--- src/rtl/ps2_rx_fifo.sv ---
// PS/2 device-to-host receiver: pin synchronisers, clock glitch filter, frame FSM
// with parity/stop/watchdog checking, and a show-ahead receive FIFO.
module ps2_rx_fifo #(
  parameter int DATA_BITS      = 8,
  parameter int FIFO_DEPTH     = 4,
  parameter int FILTER_LEN     = 8,
  parameter int TIMEOUT_CYCLES = 50000
) (
  input  logic                               clk,
  input  logic                               rst,
  input  logic                               ps2_c,
  input  logic                               ps2_d,
  input  logic                               tx_idle,
  input  logic                               rd_en,
  output logic [DATA_BITS-1:0]               rd_data,
  output logic                               rd_valid,
  output logic [$clog2(FIFO_DEPTH+1)-1:0]    fifo_count,
  output logic                               rx_done,
  output logic                               parity_err,
  output logic                               frame_err,
  output logic                               timeout_err,
  output logic                               overflow
);

  localparam int CNT_W = $clog2(FIFO_DEPTH + 1);
  localparam int PTR_W = $clog2(FIFO_DEPTH);
  localparam int FLT_W = $clog2(FILTER_LEN + 1);
  localparam int WD_W  = $clog2(TIMEOUT_CYCLES);
  localparam int BIT_W = $clog2(DATA_BITS + 1);

  typedef enum logic [1:0] {IDLE, DATA, PARITY, STOP} state_t;

  function automatic logic [CNT_W-1:0] sat_count(input logic [CNT_W-1:0] cnt,
                                                 input logic inc, input logic dec);
    if (inc && !dec && cnt != CNT_W'(FIFO_DEPTH)) return cnt + CNT_W'(1);
    if (dec && !inc && cnt != '0)                 return cnt - CNT_W'(1);
    return cnt;
  endfunction

  logic             c_meta_p0, c_sync_p1, d_meta_p0, d_sync_p1;
  logic             c_flt, c_flt_dly, fe;
  logic [FLT_W-1:0] flt_cnt;

  state_t                state, state_nx;
  logic [DATA_BITS-1:0]  shift_q, shift_nx;
  logic                  par_q, par_nx;
  logic [BIT_W-1:0]      bit_cnt, bit_nx;
  logic [WD_W-1:0]       wd_cnt;
  logic                  timeout_hit, good, perr, ferr;

  logic [DATA_BITS-1:0]  mem [FIFO_DEPTH];
  logic [PTR_W-1:0]      wr_ptr, rd_ptr;
  logic [CNT_W-1:0]      count;
  logic                  full, push, pop, drop;

  // Stage p0/p1: two-flop synchronisers, idle-high after reset
  always_ff @(posedge clk or negedge rst) begin
    if (!rst) begin
      c_meta_p0 <= 1'b1;
      c_sync_p1 <= 1'b1;
      d_meta_p0 <= 1'b1;
      d_sync_p1 <= 1'b1;
    end else begin
      c_meta_p0 <= ps2_c;
      c_sync_p1 <= c_meta_p0;
      d_meta_p0 <= ps2_d;
      d_sync_p1 <= d_meta_p0;
    end
  end

  // Filter: clock only moves after FILTER_LEN consecutive disagreeing samples
  always_ff @(posedge clk or negedge rst) begin
    if (!rst) begin
      c_flt     <= 1'b1;
      c_flt_dly <= 1'b1;
      flt_cnt   <= '0;
    end else begin
      c_flt_dly <= c_flt;
      if (c_sync_p1 == c_flt) begin
        flt_cnt <= '0;
      end else if (flt_cnt == FLT_W'(FILTER_LEN - 1)) begin
        c_flt   <= c_sync_p1;
        flt_cnt <= '0;
      end else begin
        flt_cnt <= flt_cnt + FLT_W'(1);
      end
    end
  end

  assign fe = c_flt_dly & ~c_flt;

  // Frame FSM: inhibit dominates, then watchdog abort, then falling-edge work
  always_comb begin
    state_nx    = state;
    shift_nx    = shift_q;
    par_nx      = par_q;
    bit_nx      = bit_cnt;
    good        = 1'b0;
    perr        = 1'b0;
    ferr        = 1'b0;
    timeout_hit = tx_idle && (state != IDLE) && (wd_cnt == WD_W'(TIMEOUT_CYCLES - 1));
    if (!tx_idle || timeout_hit) begin
      state_nx = IDLE;
    end else if (fe) begin
      case (state)
        IDLE: begin
          if (!d_sync_p1) begin
            shift_nx = '0;
            bit_nx   = '0;
            state_nx = DATA;
          end
        end
        DATA: begin
          shift_nx                = shift_q >> 1;
          shift_nx[DATA_BITS-1]   = d_sync_p1;
          bit_nx                  = bit_cnt + BIT_W'(1);
          if (bit_cnt == BIT_W'(DATA_BITS - 1)) state_nx = PARITY;
        end
        PARITY: begin
          par_nx   = d_sync_p1;
          state_nx = STOP;
        end
        STOP: begin
          state_nx = IDLE;
          if (!d_sync_p1)               ferr = 1'b1;
          else if (!(^{shift_q, par_q})) perr = 1'b1;
          else                          good = 1'b1;
        end
        default: state_nx = IDLE;
      endcase
    end
  end

  assign full = (count == CNT_W'(FIFO_DEPTH));
  assign pop  = rd_en && (count != '0);
  assign push = good && (!full || rd_en);
  assign drop = good && full && !rd_en;

  always_ff @(posedge clk or negedge rst) begin
    if (!rst) begin
      state      <= IDLE;
      bit_cnt    <= '0;
      wd_cnt     <= '0;
      wr_ptr     <= '0;
      rd_ptr     <= '0;
      count      <= '0;
      rx_done    <= 1'b0;
      parity_err <= 1'b0;
      frame_err  <= 1'b0;
      overflow   <= 1'b0;
    end else begin
      state      <= state_nx;
      bit_cnt    <= bit_nx;
      rx_done    <= good;
      parity_err <= perr;
      frame_err  <= ferr;
      overflow   <= drop;
      if (!tx_idle || state == IDLE || fe || timeout_hit) wd_cnt <= '0;
      else                                                wd_cnt <= wd_cnt + WD_W'(1);
      if (push) wr_ptr <= wr_ptr + PTR_W'(1);
      if (pop)  rd_ptr <= rd_ptr + PTR_W'(1);
      count <= sat_count(count, push, pop);
    end
  end

  // Payload storage carries no reset; the head is masked while empty
  always_ff @(posedge clk) begin
    shift_q <= shift_nx;
    par_q   <= par_nx;
    if (push) mem[wr_ptr] <= shift_q;
  end

  assign rd_valid    = (count != '0);
  assign rd_data     = rd_valid ? mem[rd_ptr] : '0;
  assign fifo_count  = count;
  assign timeout_err = timeout_hit;

endmodule

--- config.mk ---
export PLATFORM = asap7
export DESIGN_NAME = ps2_rx_fifo
export DESIGN_NICKNAME = d
export VERILOG_FILES = /design/src/rtl/ps2_rx_fifo.sv
export SDC_FILE = /design/constraint.sdc
export NUM_CORES = 1
export LEC_CHECK = 0
export BUFFER_PORTS_ARGS = -buffer_cell BUFx2_ASAP7_75t_R
export CORE_MARGIN = 1.2
export CORE_UTILIZATION = 55
export CORNER = BC
export CTS_BUF_LIST = BUFx4_ASAP7_75t_R BUFx8_ASAP7_75t_R
export CTS_CLUSTER_DIAMETER = 20
export DETAILED_ROUTE_END_ITERATION = 10
export PLACE_DENSITY = 0.71
export SKIP_CTS_REPAIR_TIMING = 1
export SLEW_MARGIN = 25
export SYNTH_ARGS = -nofsm -noshare
export SYNTH_HDL_FRONTEND = slang
export SYNTH_SLANG_ARGS = --single-unit
--- constraint.sdc ---
# times in ps, capacitances in fF
create_clock -name clk -period 330 [get_ports clk]
set_clock_uncertainty 15 [all_clocks]
set_input_delay 49.5 -clock clk [delete_from_list [all_inputs] [get_ports clk]]
set_output_delay 49.5 -clock clk [all_outputs]
set_load 1 [all_outputs]
==> out/metrics.yaml, run 1 <==
core-area_sq_um: 106.4
place_congestion: 0.5461
path_clk_slew_ps: 20
end_kind: "flip-flop"
clockBufferDepth: 2
wl_per_cell_um: 1.576
grt_pass1_vias: 3455
stdcell_count: 569
setup_viol: 0
min_period_ps: 313.6
remaining_drc_errors: 0
worst_pin_slew_ps: 88.28
root_buffer: "BUFx4"
place_hpwl_um: 647.5
drive_gt1_frac: 0.3103
cts_max_level: 3
cp.required_ps: 349
p_leak_nw: 37.51
placedCellCount: 546
wirelength_um: 897
dr.pass1.iters: 4
setup_tns_ps: 0
wirelength_m2_um: 368
path_class: "flip-flop to flip-flop"
worstHoldPathType: "primary input to flip-flop"
peakVddDrop_mv: 8.318
worstPathArrival_ps: 333
m4WireLength_um: 46
diodes: 0
dr_wl_m3_um: 458
final_hold_viol_count: 0
clock_sinks: 84
ios: 23
final_util: 0.6239
avgSynthCellArea_sq_um: 0.1412
synthCells: 425
ant_nets: 0
vias: 3645
preCtsSetupSlack_ps: 15.36
drt_iter0_markers: 73
cp-start-kind: "flip-flop"
grt_max_degree: 35
crit_fanout: 16
rsz0062_at_grt: "false"
slew_headroom: 0.7241
cts_buffers: 9
ys_types: 32
die-area_sq_um: 165.0
yosysWarnings: 1
maxSlewViolCount: 0
fin_ws_ps: 16.41
rows: 38
grt-ovfl-total: 0
track_usage: 0.07127
max-cap-violations: 0
cts_tree: "done"
worstRegToRegCells: 8
die_h_um: 12.85
insertion_delay_ps: 48
portBuffers: 22
intPower_uw: 787.7
vias_per_cell: 6.406
start_util: 0.5641
p_switching_uw: 470.7
p_per_area_nw_per_um2: 18960
switching_share: 0.3740
nNetsFinal: 494
holdPathStages: 3
fillers: 551
period_share: 0.9503
synth_area_sq_um: 60.01
ys_ff_latch: 84
dieWidth_um: 12.85
status: "complete, no violations"
fmax_mhz: 3189
grt_pass1_wl_um: 1543
pwr-share-seq: 0.377
syn2layout_area_growth_pct: 10.59
ys_seq_area_frac: 0.4708
clockPowerShare: 0.188
power_frac_comb: 0.435
## Yosys cell counts (all sizes together)
cell type	n	area [sq um]
OA31	1	0.2187
AND3	31	2.712
AND2	15	1.312
AOI21	10	1.166
TIEHI	1	0.04374
INV	52	2.318
OR4	6	0.6124
XOR2	6	0.9623
OR2	5	0.4374
NOR3	1	0.1604
OA211	18	2.100
OR5	5	0.5832
NAND3	1	0.2916
BUF	30	2.435
NAND2	65	5.745
AND5	1	0.2916
AND4	5	0.5249
OAI21	7	0.8165
NOR2	10	0.8748
XNOR2	13	2.100
DFFASRHQN	43	16.30
AO21	7	0.6124
OA21	35	3.572
DFFHQN	41	11.96
OAI22	8	1.166
OR3	8	0.6998
## power by group through the flow
stage               clock, mW  sequential [mW]  combinational (mW)
finish                  0.236            0.475               0.548
detailed placement          0            0.488               0.549
global route            0.250            0.479               0.577
CTS                     0.238            0.476               0.550
global placement            0            0.487               0.546
floorplan                   0            0.442               0.529
## area by class of cell
class / count / area (sq um) / share of cell area
multi-input cells: 258 / 26.96 / 0.4062
flip-flops and latches: 84 / 28.26 / 0.4257
repair buffers: 40 / 3.106 / 0.04679
clock buffers: 11 / 1.196 / 0.01801
clock inverters: 5 / 0.4374 / 0.006591
inverters: 52 / 2.318 / 0.03493
tie cells: 43 / 1.881 / 0.02834
well taps: 76 / 2.216 / 0.03339
## critical path, cell delays in order, from the launching register on
cell         delay, ps
DFFASRHQNx1         54
OR4x1               36
OR5x1               41
OA31x2              23
AND3x1              34
NAND3x2             33
INVx4               19
NAND2x1             18
XNOR2x2             23
## state kept, by name, summed over array words and instances, names as in the netlist, 2 cells and up
register,flops
shift_q,8
flt_cnt,4
fifo_count,3
state,2
mem,32
wr_ptr,2
rd_ptr,2
bit_cnt,4
wd_cnt,16
## stage by stage
stage	instance area (sq um)	hold WS (ps)	power [mW]
after floorplan	61.85	8.708	0.9704
after global placement	64.20	16.41	1.033
after detailed placement	64.20	16.34	1.037
after CTS	65.83	-18.23	1.264
after global routing	66.37	3.543	1.305
final	66.37	6.826	1.258
## worst paths after layout
path,start,endpoint,slack (ps)
worst max-delay path,wd_cnt[2],wr_ptr[1],16
worst min-delay path,ps2_c,c_meta_p0,7
worst max register to register,wd_cnt[2],wr_ptr[1],16
worst min register to register,d_meta_p0,d_sync_p1,16
max in group asynchronous,rst,wd_cnt[13],231
min in group asynchronous,rst,bit_cnt[0],8
## kinds of logic (layout without fill, tap and decap cells)
logic type,count (synthesis),after routing,synth area share
simple gates,153,153,0.2374
compound gates,86,86,0.1608
buf+inv,82,108,0.07920
xor+xnor,19,19,0.05102
flops,84,84,0.4708
other cells,1,43,0.0007289
## cells in the final DEF (no fill, tap or decap), types with 6 or more instances in the layout
cell,Yosys,final
OA21x2,35,35
NOR2x1,10,10
INVx1,51,51
DFFASRHQNx1,43,43
AOI21x1,10,10
NAND2x1,64,64
BUFx4,0,10
AND2x2,15,15
TIEHIx1,1,43
AO21x1,7,7
OR4x1,6,6
DFFHQNx1,41,41
OAI22x1,8,8
BUFx2,21,27
BUFx3,7,13
XNOR2x2,12,12
OAI21x1,7,7
OR3x1,8,8
XOR2x2,6,6
AND3x1,31,31
OA211x2,18,18
## metal layers
layer,vias to the layer above,track usage,part of all wire
M1,1470,-,-
M2,2021,0.1608,0.41
M3,131,0.1447,0.51
M4,23,0.01468,0.051
M5,0,0.02852,0.027
M6,0,0,0
M7,-,0,0
(Power assumes the default switching activity.)
==> run 2: changes to the inputs <==
--- a/config.mk
+++ b/config.mk
@@ -6,13 +6,15 @@
 export NUM_CORES = 1
 export LEC_CHECK = 0
 export BUFFER_PORTS_ARGS = -buffer_cell BUFx2_ASAP7_75t_R
+export CELL_PAD_IN_SITES_DETAIL_PLACEMENT = 1
+export CELL_PAD_IN_SITES_GLOBAL_PLACEMENT = 1
 export CORE_MARGIN = 1.2
-export CORE_UTILIZATION = 55
+export CORE_UTILIZATION = 51
 export CORNER = BC
 export CTS_BUF_LIST = BUFx4_ASAP7_75t_R BUFx8_ASAP7_75t_R
 export CTS_CLUSTER_DIAMETER = 20
 export DETAILED_ROUTE_END_ITERATION = 10
-export PLACE_DENSITY = 0.71
+export PLACE_DENSITY = 0.79
 export SKIP_CTS_REPAIR_TIMING = 1
 export SLEW_MARGIN = 25
 export SYNTH_ARGS = -nofsm -noshare
==> out/metrics.yaml, run 2 (synthesis gave the netlist of run 1 again) <==
status: "complete, no violations"
fillers: 818
top_register: "mem"
intPower_uw: 781.4
drt_iter0_markers: 121
setup_viol: 0
place_hpwl_um: 717.7
p_per_area_nw_per_um2: 18850
p_switching_uw: 460.9
clockBufferDepth: 2
peakVddDrop_mv: 7.691
cts_max_level: 3
grt_pass1_vias: 3629
end_kind: "flip-flop"
worstPathArrival_ps: 338
remaining_drc_errors: 0
p_leak_nw: 36.91
reg2reg_to: "wr_ptr[1]"
insertion_delay_ps: 47
grt-ovfl-total: 0
placed_area_sq_um: 64.17
pwr-share-seq: 0.383
path_clk_slew_ps: 19
wirelength_um: 982
period_share: 0.9672
worst_pin_slew_ps: 146.2
worstHoldPathType: "primary input to flip-flop"
die_h_um: 13.25
die-area_sq_um: 175.5
final_cell_mix: "64 x NAND2x1, 53 x INVx1, 43 x DFFASRHQNx1, 43 x TIEHIx1, 41 x DFFHQNx1"
clock_sinks: 84
max-cap-violations: 0
clockPowerShare: 0.176
r2r-start: "wd_cnt[0]"
rsz0062_at_grt: "false"
diodes: 0
drive_gt1_frac: 0.3006
cp.required_ps: 349
largest_reg_flops: 32
r2r_slack_ps: 11
vias_per_cell: 6.492
rows: 39
multi_input_area_sq_um: 26.96
start_util: 0.5277
min_period_ps: 319.2
final_common_cell: "NAND2x1"
path_class: "flip-flop to flip-flop"
critical_path.max_stage_delay_ps: 59
syn2layout_area_growth_pct: 9.840
grt_max_degree: 44
stdcell_count: 567
core-area_sq_um: 113.7
maxSlewViolCount: 0
ios: 23
cp-start-kind: "flip-flop"
final_hold_viol_count: 0
switching_share: 0.3710
cp-startpoint: "wd_cnt[0]"
crit_fanout: 16
ant_nets: 0
placedCellCount: 547
root_buffer: "BUFx4"
cts_buffers: 9
cp_slowest_cell: "DFFASRHQNx1"
track_usage: 0.07008
wl_per_cell_um: 1.732
place_congestion: 0.5204
fin_area_sq_um: 65.92
vias: 3681
worstRegToRegCells: 8
cp_cell_sequence: "OR4x1 > OR5x1 > OA31x2 > AND3x1 > NAND3x2 > INVx4 > NAND2x1 > XNOR2x2"
seqCellArea_sq_um: 28.26
setup_tns_ps: 0
dr.pass1.iters: 4
nNetsFinal: 490
dieWidth_um: 13.25
grt_pass1_wl_um: 1633
cts_tree: "done"
portBuffers: 22
largest_registers: "mem x32, wd_cnt x16, shift_q x8"
critical_path.endpoint: "wr_ptr[1]"
slew_headroom: 0.5430
fmax_mhz: 3133
power_frac_comb: 0.441
[run 2: power by group through the flow]
| stage | Combinational [mW] | Clock, mW | Sequential [mW] |
|---|---|---|---|
| 5_1_grt | 0.573 | 0.232 | 0.481 |
| 4_1_cts | 0.553 | 0.222 | 0.477 |
| 3_3_place_gp | 0.547 | 0 | 0.487 |
| 2_1_floorplan | 0.529 | 0 | 0.442 |
| 3_5_place_dp | 0.551 | 0 | 0.489 |
| 6_report | 0.548 | 0.218 | 0.476 |
[run 2: worst min path at each step]
stage,startpoint,endpoint,slack (ps),cells past startpoint
2_1_floorplan,rst,c_flt,9,0
3_3_place_gp,d_meta_p0,d_sync_p1,16,1
3_5_place_dp,d_meta_p0,d_sync_p1,17,1
4_1_cts,ps2_d,d_meta_p0,-18,1
5_1_grt,ps2_d,d_meta_p0,5,3
6_report,ps2_d,d_meta_p0,8,3
[run 2: layout make-up]
type	instances	area share
tie	43	0.02853
multi-input combinational	258	0.4090
clock buffer	12	0.01858
sequential	84	0.4287
tap	78	0.03451
clock inverter	4	0.003539
timing repair buffer	36	0.04203
inverter	52	0.03517
[run 2: worst max-delay path, delay by kind of cell (launching register included)]
| kind | cells | cell delay, ps |
|---|---|---|
| and+or+nand+nor | 5 | 164 |
| buffers and inverters | 1 | 19 |
| xor gates and xnor gates | 1 | 23 |
| DFF | 1 | 59 |
| AOI/OAI and AO/OA | 1 | 23 |
[run 2: metal layers]
layer / wire, um / vias to the layer above / GRT usage
M7: 0 / - / 0
M6: 0 / 0 / 0
M5: 27 / 0 / 0.02660
M4: 41 / 22 / 0.01427
M3: 514 / 110 / 0.1478
M2: 398 / 2087 / 0.1524
M1: - / 1462 / -
[run 2: stage by stage]
stage	total power [mW]	hold slack, ps	utilization	worst slack, ps
floorplan	0.9704	8.708	-	43.18
global placement	1.034	16.33	0.5642	21.24
detailed placement	1.040	17.07	0.5642	14.74
CTS	1.252	-17.77	0.5771	11.62
global route	1.287	5.473	0.5796	1.835
finish	1.242	7.884	0.5796	10.82
==> run 3: changes to the inputs <==
--- a/config.mk
+++ b/config.mk
@@ -5,6 +5,8 @@
 export SDC_FILE = /design/constraint.sdc
 export NUM_CORES = 1
 export LEC_CHECK = 0
+export ABC_AREA = 1
+export ABC_CLOCK_PERIOD_IN_PS = 330
 export BUFFER_PORTS_ARGS = -buffer_cell BUFx2_ASAP7_75t_R
 export CELL_PAD_IN_SITES_DETAIL_PLACEMENT = 1
 export CELL_PAD_IN_SITES_GLOBAL_PLACEMENT = 1
@@ -14,8 +16,9 @@
 export CTS_BUF_LIST = BUFx4_ASAP7_75t_R BUFx8_ASAP7_75t_R
 export CTS_CLUSTER_DIAMETER = 20
 export DETAILED_ROUTE_END_ITERATION = 10
-export PLACE_DENSITY = 0.79
+export PLACE_DENSITY = 0.8
 export SKIP_CTS_REPAIR_TIMING = 1
+export SKIP_LAST_GASP = 1
 export SLEW_MARGIN = 25
 export SYNTH_ARGS = -nofsm -noshare
 export SYNTH_HDL_FRONTEND = slang
==> out/metrics.yaml, run 3 <==
ant_nets: 0
final_util: 0.5741
remaining_drc_errors: 0
peakVddDrop_mv: 5.711
synthFlopType: "DFFASRHQNx1"
worstHoldPathType: "primary input to flip-flop"
cp_cell_sequence: "NAND2x1 > NAND2x1 > NOR3x1 > AOI21x1 > NAND3x2 > NOR2x2 > NAND2x2 > BUFx6f > OAI21x1 > OAI21x1"
grt_pass1_wl_um: 1997
slew_headroom: 0.6433
grt-ovfl-total: 0
vias: 4292
cts_tree: "done"
wl_per_cell_um: 1.738
clock_sinks: 84
preCtsSetupSlack_ps: 46.00
end_kind: "flip-flop"
final_common_cell: "INVx1"
syn2layout_area_growth_pct: 9.911
insertion_delay_ps: 49
rsz0062_at_grt: "false"
critical_path.max_stage_delay_ps: 63
largest_reg_flops: 32
status: "complete, no violations"
synthCells: 516
clockBufferDepth: 2
diodes: 0
drive_gt1_frac: 0.1588
core-area_sq_um: 129.8
rows: 42
place_hpwl_um: 895.4
yosys.area.top_type_share: 0.2404
die_h_um: 13.93
nNetsFinal: 593
max-cap-violations: 0
portBuffers: 22
crit_fanout: 32
cts_buffers: 9
p_per_area_nw_per_um2: 15830
dieWidth_um: 13.93
path_class: "flip-flop to flip-flop"
synth_commonest_cells: "97 x INVx1, 78 x OAI21x1, 48 x AO21x1"
grt_pass1_vias: 4299
root_buffer: "BUFx4"
setup_viol: 0
cp.required_ps: 350
wirelength_um: 1175
synth_most_common_cell: "INVx1"
ys_ff_latch: 84
worstPathArrival_ps: 317
min_period_ps: 296.7
fin_ws_ps: 33.35
synth_area_sq_um: 67.81
synthArstFlopShare: 0.5119
track_usage: 0.07969
die-area_sq_um: 194.0
synth_area_leaders: "DFFASRHQNx1 24%, DFFHQNx1 18%, OAI21x1 13%, INVx1 6.3%, AO21x1 6.2%"
drt_iter0_markers: 76
period_share: 0.8989
seqCellArea_sq_um: 28.26
multi_input_area_sq_um: 33.18
cp-start-kind: "flip-flop"
avgSynthCellArea_sq_um: 0.1314
yosysWarnings: 1
final_hold_viol_count: 0
maxSlewViolCount: 0
ios: 23
top_register: "mem"
p_leak_nw: 39.26
grt_max_degree: 33
vias_per_cell: 6.349
synth_top_area_cell: "DFFASRHQNx1"
critPathTopFamily: "simple AND/OR/NAND/NOR gates"
start_util: 0.5224
fmax_mhz: 3371
path_clk_slew_ps: 19
largest_registers: "mem x32, wd_cnt x16, shift_q x8"
ys_types: 31
cp_slowest_cell: "DFFASRHQNx1"
fillers: 971
cts_max_level: 3
dr.pass1.iters: 3
crit_buf_inv: 1
setup_tns_ps: 0
final_cell_mix: "97 x INVx1, 78 x OAI21x1, 48 x AO21x1"
ys_seq_area_frac: 0.4167
place_congestion: 0.5217
worst_pin_slew_ps: 114.1
==> run 3: metrics by stage <==
step,cells,instance area (sq um),hold WS [ps],power (mW)
2_1_floorplan,558,69.65,8.708,0.8902
3_3_place_gp,655,72.73,15.93,0.9688
3_5_place_dp,655,72.73,16.82,0.9773
4_1_cts,671,74.17,-18.70,1.188
5_1_grt,676,74.53,3.599,1.228
6_report,676,74.53,6.341,1.180
==> run 3: kinds of logic after synthesis <==
logic type                after synthesis  share of synthesized area
other                                   1                  0.0006450
DFF                                    84                     0.4167
and+or+nand+nor                       147                     0.2122
xor gates and xnor gates               18                    0.04343
buffers and inverters                 118                    0.09331
AOI/OAI and AO/OA                     148                     0.2337
==> run 3: final timing paths <==
| check | slack [ps] | cells past startpoint | end | startpoint |
|---|---|---|---|---|
| max | 33 | 10 | mem[3][0] | state[0] |
| max reg2reg | 33 | 10 | mem[3][0] | state[0] |
| min in group asynchronous | 12 | 2 | fifo_count[1] | rst |
| min | 6 | 3 | c_meta_p0 | ps2_c |
| min reg2reg | 14 | 1 | d_sync_p1 | d_meta_p0 |
| max in group asynchronous | 222 | 3 | wd_cnt[12] | rst |
==> run 3: area by class of cell <==
type,instances,share of cell area
sequential,84,0.3791
clock inverter,6,0.005673
inverter,98,0.05810
multi-input combinational,313,0.4452
timing repair buffer,38,0.04010
clock buffer,10,0.01369
tap,84,0.03286
tie,43,0.02523
==> run 3: routing by layer <==
| layer | global-route usage | wire [um] |
|---|---|---|
| M2 | 0.1669 | 448 |
| M4 | 0.01758 | 59 |
| M7 | 0 | 0 |
| M3 | 0.1763 | 644 |
| M6 | 0 | 0 |
| M5 | 0.02436 | 23 |
==> run 3: worst reg2reg max path: stages, from the launching register on <==
cell	delay [ps]
DFFASRHQNx1	63
NAND2x1	32
NAND2x1	13
NOR3x1	10
AOI21x1	22
NAND3x2	26
NOR2x2	17
NAND2x2	19
BUFx6f	25
OAI21x1	34
OAI21x1	8
==> run 3: power by group <==
| group | leakage (nW) | total, mW | switching, mW | internal [mW] |
|---|---|---|---|---|
| logic | 26.9 | 0.517 | 0.291 | 0.226 |
| registers | 11.3 | 0.446 | 0.0508 | 0.395 |
| clock network | 1.04 | 0.217 | 0.136 | 0.0809 |
| total | 39.3 | 1.18 | 0.478 | 0.702 |
